[src/rtl/clock_sched_pkg.sv]
// clock_sched_pkg: shared constants for the clock timer scheduler
package clock_sched_pkg;
  localparam logic [3:0] OFF_MASK        = 4'h0;
  localparam logic [3:0] OFF_PEND        = 4'h1;
  localparam logic [3:0] OFF_ARM         = 4'h2;
  localparam logic [3:0] OFF_RELOAD_BASE = 4'h8;
  localparam logic [3:0] CH_BASE         = 4'h2;
  typedef enum logic {S_POLL = 1'b0, S_RELOAD = 1'b1} state_t;
endpackage

[src/rtl/clock_sched.sv]
// clock_sched: CPU passthrough to the clock peripheral plus idle-cycle expiry polling
module clock_sched
  import clock_sched_pkg::*;
#(
  parameter int WIDTH = 32,
  parameter int NCH = 4
) (
  input  logic             clk,
  input  logic             reset,
  input  logic [WIDTH-1:0] addr,
  input  logic [WIDTH-1:0] din,
  input  logic             wen,
  input  logic             cs,
  output logic [WIDTH-1:0] dout,
  output logic [3:0]       m_addr,
  output logic [WIDTH-1:0] m_din,
  output logic             m_wen,
  output logic             m_cs,
  input  logic [WIDTH-1:0] m_dout,
  output logic             irq
);
  localparam int CW = NCH > 1 ? $clog2(NCH) : 1;
  logic pass, wr_loc, z, expire, irq_q, irq_d, unused_addr;
  logic [3:0] off;
  state_t state_q, state_d;
  logic [CW-1:0] ch_q, ch_d, ch_nxt;
  logic [NCH-1:0] mask_q, mask_d, pend_q, pend_d, arm_q, arm_d, last_nz_q, last_nz_d, pend_set, w1c;
  logic [WIDTH-1:0] reload_v [NCH];
  logic [WIDTH-1:0] loc_rd;
  assign pass = cs & ~addr[4];
  assign wr_loc = cs & addr[4] & wen;
  assign off = addr[3:0];
  assign unused_addr = ^addr[WIDTH-1:5];
  assign ch_nxt = (ch_q == CW'(NCH - 1)) ? '0 : ch_q + 1'b1;
  assign z = m_dout == '0;
  assign expire = ~pass & (state_q == S_POLL) & last_nz_q[ch_q] & z;
  assign irq = irq_q;
  // The CPU always owns the master port; the FSM only gets the leftover cycles.
  always_comb begin
    m_cs = 1'b1;
    m_addr = pass ? off : CH_BASE + 4'(ch_q);
    m_wen = pass ? wen : (state_q == S_RELOAD);
    m_din = pass ? din : (state_q == S_RELOAD ? reload_v[ch_q] : '0);
  end
  always_comb begin
    loc_rd = '0;
    if (off == OFF_MASK) loc_rd = WIDTH'(mask_q);
    if (off == OFF_PEND) loc_rd = WIDTH'(pend_q);
    if (off == OFF_ARM) loc_rd = WIDTH'(arm_q);
    for (int i = 0; i < NCH; i++)
      if (int'(off) == int'(OFF_RELOAD_BASE) + i) loc_rd = reload_v[i];
  end
  assign dout = pass ? m_dout : (cs ? loc_rd : '0);
  always_comb begin
    state_d = state_q;
    ch_d = ch_q;
    last_nz_d = last_nz_q;
    pend_set = '0;
    if (pass) begin
      for (int i = 0; i < NCH; i++)
        if (wen && int'(off) == int'(CH_BASE) + i) last_nz_d[i] = |din;
    end else if (state_q == S_POLL) begin
      last_nz_d[ch_q] = ~z;
      pend_set[ch_q] = expire;
      state_d = (expire & arm_q[ch_q]) ? S_RELOAD : S_POLL;
      ch_d = (expire & arm_q[ch_q]) ? ch_q : ch_nxt;
    end else begin
      last_nz_d[ch_q] = |reload_v[ch_q];
      state_d = S_POLL;
      ch_d = ch_nxt;
    end
  end
  // A same-cycle expiry beats the write-1-to-clear.
  always_comb begin
    mask_d = (wr_loc && off == OFF_MASK) ? din[NCH-1:0] : mask_q;
    arm_d = (wr_loc && off == OFF_ARM) ? din[NCH-1:0] : arm_q;
    w1c = (wr_loc && off == OFF_PEND) ? din[NCH-1:0] : '0;
    pend_d = (pend_q & ~w1c) | pend_set;
    irq_d = |(pend_q & mask_q);
  end
  for (genvar i = 0; i < NCH; i++) begin : g_rl
    logic [WIDTH-1:0] rl_q, rl_d;
    always_comb rl_d = (wr_loc && int'(off) == int'(OFF_RELOAD_BASE) + i) ? din : rl_q;
    always_ff @(posedge clk or negedge reset) begin
      if (!reset) rl_q <= '0;
      else rl_q <= rl_d;
    end
    assign reload_v[i] = rl_q;
  end
  always_ff @(posedge clk or negedge reset) begin
    if (!reset) begin
      state_q <= S_POLL;
      ch_q <= '0;
      mask_q <= '0;
      pend_q <= '0;
      arm_q <= '0;
      last_nz_q <= '0;
      irq_q <= 1'b0;
    end else begin
      state_q <= state_d;
      ch_q <= ch_d;
      mask_q <= mask_d;
      pend_q <= pend_d;
      arm_q <= arm_d;
      last_nz_q <= last_nz_d;
      irq_q <= irq_d;
    end
  end
endmodule
[config.mk]
export PLATFORM = asap7
export DESIGN_NAME = clock_sched
export DESIGN_NICKNAME = d
export VERILOG_FILES = /design/src/rtl/clock_sched_pkg.sv /design/src/rtl/clock_sched.sv
export SDC_FILE = /design/constraint.sdc
export NUM_CORES = 1
export LEC_CHECK = 0
export ABC_CLOCK_PERIOD_IN_PS = 240
export BUFFER_PORTS_ARGS = -buffer_cell BUFx2_ASAP7_75t_R
export CAP_MARGIN = 0
export CELL_PAD_IN_SITES_DETAIL_PLACEMENT = 0
export CELL_PAD_IN_SITES_GLOBAL_PLACEMENT = 1
export CORE_UTILIZATION = 41
export CORNER = BC
export DETAILED_ROUTE_END_ITERATION = 6
export GPL_TIMING_DRIVEN = 0
export HOLD_SLACK_MARGIN = 12.0
export PLACE_DENSITY = 0.87
export REMOVE_ABC_BUFFERS = 1
export SLEW_MARGIN = 20
export SYNTH_ARGS = -nofsm -noshare
export SYNTH_HDL_FRONTEND = slang
export SYNTH_SLANG_ARGS = --single-unit
[constraint.sdc]
# times in ps, capacitances in fF
create_clock -name clk -period 240 [get_ports clk]
set_input_delay 24 -clock clk [delete_from_list [all_inputs] [get_ports clk]]
set_output_delay 24 -clock clk [all_outputs]
set_load 0.5 [all_outputs]
## Word level (Yosys, flattened, before mapping)

Cells that the tools add are included.

- $add $sub $neg: 2
- Order comparisons: 3
- Eq/ne operators: 16
- Muxes and demuxes: 38
- Bitwise logic cells: 17
- Reductions and logical operators: 18

Operators by type and width:

| cell | count |
|---|---|
| 32-bit two-way mux | 12 |
| 32-bit binary-select mux with 2-bit select | 1 |
| 32-bit OR reduction | 2 |
| 32-bit logical NOT | 1 |
| 4-bit two-way mux | 7 |
| 4-bit == test, second input constant | 6 |
| 4-bit bitwise AND | 3 |
| 1-bit logical AND | 12 |
| 1-bit two-way mux | 10 |
| 4-bit bitwise mux | 2 |
| 4-bit by 3-bit == test with 1-bit output, second input constant | 2 |
| 2-bit by 1-bit inequality test with 1-bit output, second input constant | 4 |
| 1-bit bitwise AND | 7 |
| 2-bit two-way mux | 3 |
| 1-bit binary-select mux with 2-bit select | 2 |
| 4-bit by 1-bit == test with 1-bit output, second input constant | 1 |
| 4-bit by 2-bit == test with 1-bit output, second input constant | 1 |
| 4-bit logical NOT | 1 |
| 1-bit NOT | 4 |
| 4-bit NOT | 1 |
| 4-bit OR | 1 |
| 4-bit OR reduction | 1 |
| 2-bit by 2-bit adder with 3-bit output, first input constant | 1 |
| 3-bit >= comparator, second input constant | 1 |
| 8 further kinds | 8 |

- Bits in registers: 148
- Bits of input ports: 100
- Output and inout bits: 71
- Logic and storage cells: 108

## Longest topological paths before layout

Gate-level depths: netlist of run 1.

- Word-level depth: 10
- Depth in mapped cells: 9
- Gate-level depth less buffers: 6

## Worst setup path after synthesis of run 1

OpenSTA, ideal clock, no wires.

- Path type: reg2reg
- Start: reg ch_q[1]
- End: reg last_nz_q[1]
- Setup time: 5.4 ps
- Arrival: 228.0 ps
- Required time: 234.6 ps
- Setup slack: 6.6 ps
- Stages on the path, launching flop included: 8
- Path buffers: 1
- Period minus slack after synthesis: 233.4 ps
- Cells stage by stage: DFFASRHQNx1 -> INVx1 -> BUFx2 -> OA211x2 -> OR5x1 -> OR5x1 -> OR4x1 -> AO21x1

- Word-level cells in the longest chain between the ends: 8
- Elaborated cells between the ends (all ways): 14
- Those cells by class: order compare: 2; mux: 9; bitwise: 1; reduce/logical: 2

RTL lines:

| item | RTL line | text |
|---|---|---|
| from (decl) | clock_sched.sv:26 | `logic [CW-1:0] ch_q, ch_d, ch_nxt;` |
| from (signal assigned) | clock_sched.sv:101 | `ch_q <= ch_d;` |
| 2-bit NOT with 3-bit output (not written as such) | clock_sched.sv:68 | `last_nz_d[ch_q] = \|reload_v[ch_q];` |
| 32-bit binary-select mux with 2-bit select | clock_sched.sv:68 |  |
| 32-bit two-way mux (not written as such) (2 in series) | clock_sched.sv:68 |  |
| 32-bit OR reduction | clock_sched.sv:68 |  |
| 4-bit bitwise mux | clock_sched.sv:68 |  |
| 4-bit two-way mux * | clock_sched.sv:62 | `end else if (state_q == S_POLL) begin` |
| 4-bit two-way mux * | clock_sched.sv:59 | `if (pass) begin` |
| to (signal assigned) | clock_sched.sv:105 | `last_nz_q <= last_nz_d;` |
| to (decl) | clock_sched.sv:27 | `logic [NCH-1:0] mask_q, mask_d, pend_q, pend_d, arm_q, arm_d, last_nz_q, last_nz_d, pend_set, w1c;` |

Every way passes the cells marked *; elsewhere a longest branch is shown, timed or not. The select of a mux whose other input is x is not followed.
A chain may end at the register's enable or synchronous reset.

## Final worst setup path of run 1

- Start: reg ch_q[0]
- End: out m_din[7]

- Word-level cells in the longest chain between the ends: 6

RTL lines:

| item | RTL line | text |
|---|---|---|
| 2-bit NOT with 3-bit output (not written as such) | clock_sched.sv:43 | `m_din = pass ? din : (state_q == S_RELOAD ? reload_v[ch_q] : '0);` |
| 32-bit binary-select mux with 2-bit select | clock_sched.sv:43 |  |
| 32-bit two-way mux (not written as such) (2 in series) | clock_sched.sv:43 |  |
| 32-bit two-way mux (2 in series) | clock_sched.sv:43 |  |
| to (decl) | clock_sched.sv:16 | `output logic [WIDTH-1:0] m_din,` |

No other way between the ends. The select of a mux whose other input is x is not followed.

==> impl_metrics.toml, run 1 <==
[worst_setup_path]
startpoint = "ch_q[0]"
cp.arrival_ps = 268
worst_setup_path_start_kind = "flop"
r2r_end = "last_nz_q[0]"
cp_max_fo = 8
r2r_cells = 10
cp-end-kind = "output port"
path_class = "reg2out"
r2r_start = "ch_q[0]"
r2r_slack_ps = -40
cp.required_ps = 216

[cts]
htree_levels = 4
cts_num_sinks = 148
cts_buffer_depth = 2
tritoncts = "done"
clk_pin_slew_ps = 17
clk_latency_ps = 65
cts_buffers = 17
root_buffer = "BUFx4"

[finish]
area_delta_synth_final_pct = 28.64
final_cell_area_um2 = 180.3
final_nets = 1566
drive_above_1_share_pct = 37.80
final_cells = 1615
antenna_cells = 0

[sta]
setup_ws_ps = -51.89
worstMarginPinSlew_ps = 177.7
setup_viol = 44
finalCritPeriodShare_pct = 121.6
layout_min_cycle_time_ps = 291.9
slew_headroom_pct = 44.46
hold_viol = 0
fmax_ghz = 3.426
maxSlewViolCount = 0
hold_slack_ps = 13.59
rsz0062_at_grt = "yes"
fin_tns_setup_ps = -1619
fin_worst_skew_ps = 5.215

[outcome]
status = "finished, violations left"
violations = "negative setup slack"

[placement]
gp_congestion = 0.5643
post_dp_cell_area_um2 = 158.3
port_buffers = 142
hpwl_mm = 2.717
dp_cells = 1418

[die]
core_area_um2 = 338.1
ios = 171
fp.dieH_um = 20.49
die_x_um = 20.49
start_util_pct = 41.46
std_cell_rows = 68
die-area_um2 = 419.8

[yosys]
synth_area_um2 = 140.2
syn_avg_cell_area_um2 = 0.1311
synth-xor-area-share_pct = 0.1144
synth_comb_area_leader = "compound AO/OA/AOI/OAI gates"
yosys_register_bits = 148
synth.most_common_cell = "AO21x1"
synth_fa_ha_area_share_pct = 0
synth_area_leaders = "DFFASRHQNx1, AO21x1, OA211x2"
synth-simple-area-share_pct = 21.10
synth_top_cells_by_count = "AO21x1, DFFASRHQNx1, INVx1, NAND2x1"
synth_top_area_share_pct = 40.03
synthCells = 1069
ys_types = 29
synth_top_area_cell = "DFFASRHQNx1"
async_reset_ff_share_pct = 100.0
synth-main-ff-cell = "DFFASRHQNx1"
synth_seq_area_share_pct = 40.03
yosysWarnings = 1
synth_compound_gate_area_share_pct = 30.64

[global_route]
gr-usage-all-layers_pct = 13.19
grt_max_degree = 60
grt-ovfl-total = 0
grt_pass1_wl_mm = 6.667
grt_pass1_vias = 11280

[drt]
drt_iter0_markers = 370
via_count = 13210
dr_wl_m3_mm = 2.203
ant_nets = 0
dr.pass1.iters = 4
wl_m2_mm = 1.464
wl_per_cell_um = 2.871
wl_m4_um = 829
route.detailed.drc = 0
via_per_inst = 8.180
totalWireLength_mm = 4.636

[worst_hold_path]
hold_path_depth = 5
hold_end = "g_rl[2].rl_q[26]"
hold_class = "in2reg"
worstHoldStart = "din[26]"

[pwr]
cellPowerDensity_nw_per_um2 = 19600
max-vdd-ir-drop_mv = 6.892
power_uw = 3534
p_leak_uw = 0.1026

[job]
maxCapViolCount = 0
-- layout by cell type (no fill, tap or decap), drive strengths merged --
master / n
NOR3: 2
AO32: 34
OA211: 87
DFFASRHQN: 148
TIEHI: 149
XNOR2: 1
AND5: 2
BUF: 341
OA22: 6
AND4: 5
OA222: 4
AND3: 40
AO21: 176
OR2: 3
INV: 103
CKINVDC: 1
OR5: 13
AOI21: 8
OAI21: 2
AND2: 32
NAND3: 1
OAI22: 39
OA21: 49
OR4: 23
NOR2: 88
NAND2: 92
OR3: 30
-- timing repair --
| item | in CTS | in global routing |
|---|---|---|
| gates resized for setup | 84 | 14 |
| gates cloned | 11 | 1 |
| setup endpoints to repair | 214 | 162 |
| setup buffers | 26 | 19 |
| endpoints found under the hold margin | 193 | 1 |
| pin swaps | 24 | 15 |
| hold buffers | 111 | 1 |
-- cell families (layout without fill, tap and decap cells) --
group	count (synthesis)	count (layout)
simple gates	326	331
flops	148	148
xor+xnor	1	1
buf+inv	188	445
compound gates	405	405
other cells	1	149
-- how the worst max path moves through the flow --
stage | cells after the start | slack (ps) | to
6_report | 9 | -52 | m_din[7]
5_1_grt | 9 | -59 | m_din[31]
4_1_cts | 9 | -45 | m_din[5]
3_5_place_dp | 6 | -253 | last_nz_q[3]
3_3_place_gp | 6 | -384 | ch_q[1]
2_1_floorplan | 6 | -302 | ch_q[1]
-- power breakdown --
group | internal, uW | leakage [uW] | total [uW] | switching [uW]
sequential | 1010 | 0.0175 | 1180 | 172
clock | 471 | 0.00445 | 894 | 423
combinational | 771 | 0.0806 | 1460 | 685
-- per-stage QoR --
step / worst slack (ps) / util [%]
floorplan: -301.5 / -
global placement: -384.2 / 45.44
detailed placement: -252.8 / 46.83
CTS: -45.05 / 52.75
global route: -58.52 / 53.33
finish: -51.89 / 53.33
-- registers in the layout, summed over array words and instances (netlist names) --
| register | count |
|---|---|
| arm_q | 4 |
| last_nz_q | 4 |
| pend_q | 4 |
| irq | 1 |
| ch_q | 2 |
| g_rl.rl_q | 128 |
| state_q | 1 |
| mask_q | 4 |
-- worst max-delay path, cell delays in order (launching register included) --
cell	delay (ps)
DFFASRHQNx1	47
BUFx12	22
BUFx16f	14
BUFx12f	13
BUFx12f	14
NAND2x1	7
OA211x2	27
AO21x1	18
AO32x1	23
BUFx3	13
-- layer usage --
metal | vias up | share of wire [%] | GRT usage (%)
M1 | 4470 | - | -
M2 | 7157 | 32 | 30.79
M3 | 1422 | 48 | 26.27
M4 | 154 | 18 | 4.723
M5 | 8 | 2.8 | 2.717
M6 | 0 | 0.13 | 0
M7 | - | 0 | 0
-- layout make-up --
| cell class | count | area [um^2] |
|---|---|---|
| multi-input combinational | 737 | 74.52 |
| tap | 136 | 3.966 |
| clock buffer | 20 | 3.791 |
| timing repair buffer | 321 | 29.82 |
| fill | 1731 | 157.8 |
| inverter | 92 | 4.228 |
| sequential | 148 | 56.10 |
| clock inverter | 12 | 1.356 |
| tie | 149 | 6.517 |
No activity file was read; power rests on OpenSTA's default activity.
==> run 2: changes to the inputs <==
--- a/config.mk
+++ b/config.mk
@@ -5,18 +5,21 @@
 export SDC_FILE = /design/constraint.sdc
 export NUM_CORES = 1
 export LEC_CHECK = 0
+export ABC_AREA = 1
 export ABC_CLOCK_PERIOD_IN_PS = 240
 export BUFFER_PORTS_ARGS = -buffer_cell BUFx2_ASAP7_75t_R
 export CAP_MARGIN = 0
 export CELL_PAD_IN_SITES_DETAIL_PLACEMENT = 0
 export CELL_PAD_IN_SITES_GLOBAL_PLACEMENT = 1
-export CORE_UTILIZATION = 41
+export CORE_ASPECT_RATIO = 0.9
+export CORE_UTILIZATION = 42
 export CORNER = BC
 export DETAILED_ROUTE_END_ITERATION = 6
 export GPL_TIMING_DRIVEN = 0
 export HOLD_SLACK_MARGIN = 12.0
-export PLACE_DENSITY = 0.87
+export PLACE_DENSITY = 0.88
 export REMOVE_ABC_BUFFERS = 1
+export SETUP_SLACK_MARGIN = 2.0
 export SLEW_MARGIN = 20
 export SYNTH_ARGS = -nofsm -noshare
 export SYNTH_HDL_FRONTEND = slang
==> run 2 against run 1 <==
Flip-flop and latch count did not move. Largest power group unchanged. Setup slack improved by 13 ps. Synthesized cell count rose by 3.1%. The flow still finishes with violations (negative setup slack). Combinational power rose by 92%. Clock skew rose by 0.37 ps. Area after synthesis rose by 6.1%.
==> impl_metrics.toml, run 2 <==
[yosys]
async_reset_ff_share_pct = 100.0
yosys_register_bits = 148
synth_top_area_cell = "DFFASRHQNx1"
synth_area_leaders = "DFFASRHQNx1, NOR2x1, AO21x1"
synth_area_um2 = 148.7
yosysWarnings = 1
synth_top_area_share_pct = 37.72
ys_types = 38
syn_avg_cell_area_um2 = 0.1350
synth_seq_area_share_pct = 37.72
synth.most_common_cell = "NOR2x1"
synth_fa_ha_area_share_pct = 0
synth-main-ff-cell = "DFFASRHQNx1"
synth_compound_gate_area_share_pct = 28.79
synth_top_cells_by_count = "NOR2x1, AO21x1, DFFASRHQNx1, INVx1, OAI21x1"
synthCells = 1102
synth_comb_area_leader = "compound AO/OA/AOI/OAI gates"
synth-xor-area-share_pct = 0.1078
synth-simple-area-share_pct = 25.48

[finish]
area_delta_synth_final_pct = 28.72
antenna_cells = 0
regMostFlops = "g_rl.rl_q"
final_core_util_pct = 55.20
layout_commonest_cell = "NOR2x1"
final_cells = 1695
drive_above_1_share_pct = 34.44
n_fill_cell = 1719
largest_reg_flops = 128
layout_common_cells = "NOR2x1, BUFx2, AO21x1"
final_nets = 1652

[sta]
hold_viol = 0
hold_slack_ps = 12.39
slew_headroom_pct = 52.47
finalCritPeriodShare_pct = 116.1
rsz0062_at_grt = "yes"
fmax_ghz = 3.588
fin_worst_skew_ps = 5.582
maxSlewViolCount = 0
setup_viol = 44
layout_min_cycle_time_ps = 278.7
setup_ws_ps = -38.70
worstMarginPinSlew_ps = 152.1

[die]
fp.dieH_um = 19.85
die-area_um2 = 433.5
die_x_um = 21.84
ios = 171
core_area_um2 = 346.9
std_cell_rows = 65
start_util_pct = 42.88

[pwr]
cellPowerDensity_nw_per_um2 = 26760
p_leak_uw = 0.1048
power_uw = 5124
max-vdd-ir-drop_mv = 9.682

[drt]
route.detailed.drc = 0
via_per_inst = 7.552
ant_nets = 0
drt_iter0_markers = 294
wl_per_cell_um = 2.627
via_count = 12800
totalWireLength_mm = 4.452
dr.pass1.iters = 4

[cts]
cts_buffers = 17
tritoncts = "done"
clk_pin_slew_ps = 13
clk_latency_ps = 66
cts_buffer_depth = 2
root_buffer = "BUFx4"
cts_num_sinks = 148
htree_levels = 4

[worst_setup_path]
r2r_slack_ps = -27
worst_setup_path_start_kind = "flop"
r2r_start = "ch_q[0]"
r2r_end = "last_nz_q[1]"
path_class = "reg2out"
cp-end-kind = "output port"
startpoint = "ch_q[0]"
cp.required_ps = 216
r2r_cells = 14
cp_max_fo = 8
cp.arrival_ps = 255

[placement]
dp_cells = 1460
gp_congestion = 0.5789
hpwl_mm = 2.577
port_buffers = 142

[global_route]
grt_pass1_vias = 11250
gr-usage-all-layers_pct = 12.01
grt-ovfl-total = 0
grt_max_degree = 65
grt_pass1_wl_mm = 6.414

[worst_hold_path]
hold_path_depth = 4
hold_class = "in2reg"
hold_end = "g_rl[0].rl_q[1]"
worstHoldStart = "din[1]"

[job]
maxCapViolCount = 0

[outcome]
status = "finished, violations left"
violations = "negative setup slack"
run 2: logic make-up (layout without fill, tap and decap cells):
logic type	count (synthesis)	in the layout
AOI/OAI and AO/OA	381	381
other	1	149
and+or+nand+nor	409	415
xor gates and xnor gates	1	1
DFF	148	148
buffers and inverters	162	471
run 2: power by group:
group / leakage (uW) / switching [uW] / internal, uW
sequential: 0.0184 / 221 / 1130
combinational: 0.0815 / 1500 / 1300
clock: 0.00496 / 406 / 560
run 2: through the flow:
stage / worst slack (ps) / instance area, um^2 / TNS [ps]
floorplan: -291.5 / 147.5 / -11053
global placement: -397.5 / 161.6 / -26024
detailed placement: -149.4 / 164.3 / -15956
CTS: -34.60 / 186.9 / -1048
global route: -44.71 / 191.5 / -1441
finish: -38.70 / 191.5 / -1183
run 2: timing repair:
action,in CTS,in global routing
endpoints found under the setup margin,136,92
gates resized for setup,81,44
pin swaps,46,28
setup buffers,49,18
endpoints found under the hold margin,188,6
gates cloned,8,6
hold buffers,118,3
run 2: worst max-delay path by stage:
stage | endpoint | slack [ps] | depth (start not counted)
after floorplan | ch_q[1] | -292 | 8
after global placement | ch_q[1] | -397 | 8
after detailed placement | m_din[5] | -149 | 6
after CTS | m_din[24] | -35 | 9
after global routing | m_din[9] | -45 | 9
final | m_din[23] | -39 | 9
run 2: layer usage:
metal | GRT usage (%) | routed length [um] | part of all wire, %
M2 | 29.40 | 1513 | 34
M3 | 23.27 | 2089 | 47
M4 | 4.125 | 764 | 17
M5 | 1.917 | 84 | 1.9
M6 | 0 | 0 | 0
M7 | 0 | 0 | 0
run 2: area by class of cell:
cell class,instances,area (um^2),area share [%]
multi-input combinational,797,83.08,43.39
sequential,148,56.10,29.30
tap,130,3.791,1.980
timing repair buffer,345,30.28,15.82
tie,149,6.517,3.404
clock buffer,24,4.666,2.437
clock inverter,8,0.9477,0.4950
timing repair inverter,7,1.108,0.5788
inverter,87,4.957,2.589
run 2: critical path, stage by stage (launching register included):
cell and delay [ps]:
DFFASRHQNx1 48, BUFx6f 18, BUFx12f 17, BUFx16f 17, BUFx12f 15, NOR2x1 10
OAI21x1 12, NAND2x1 10, AO32x1 23, BUFx2 14
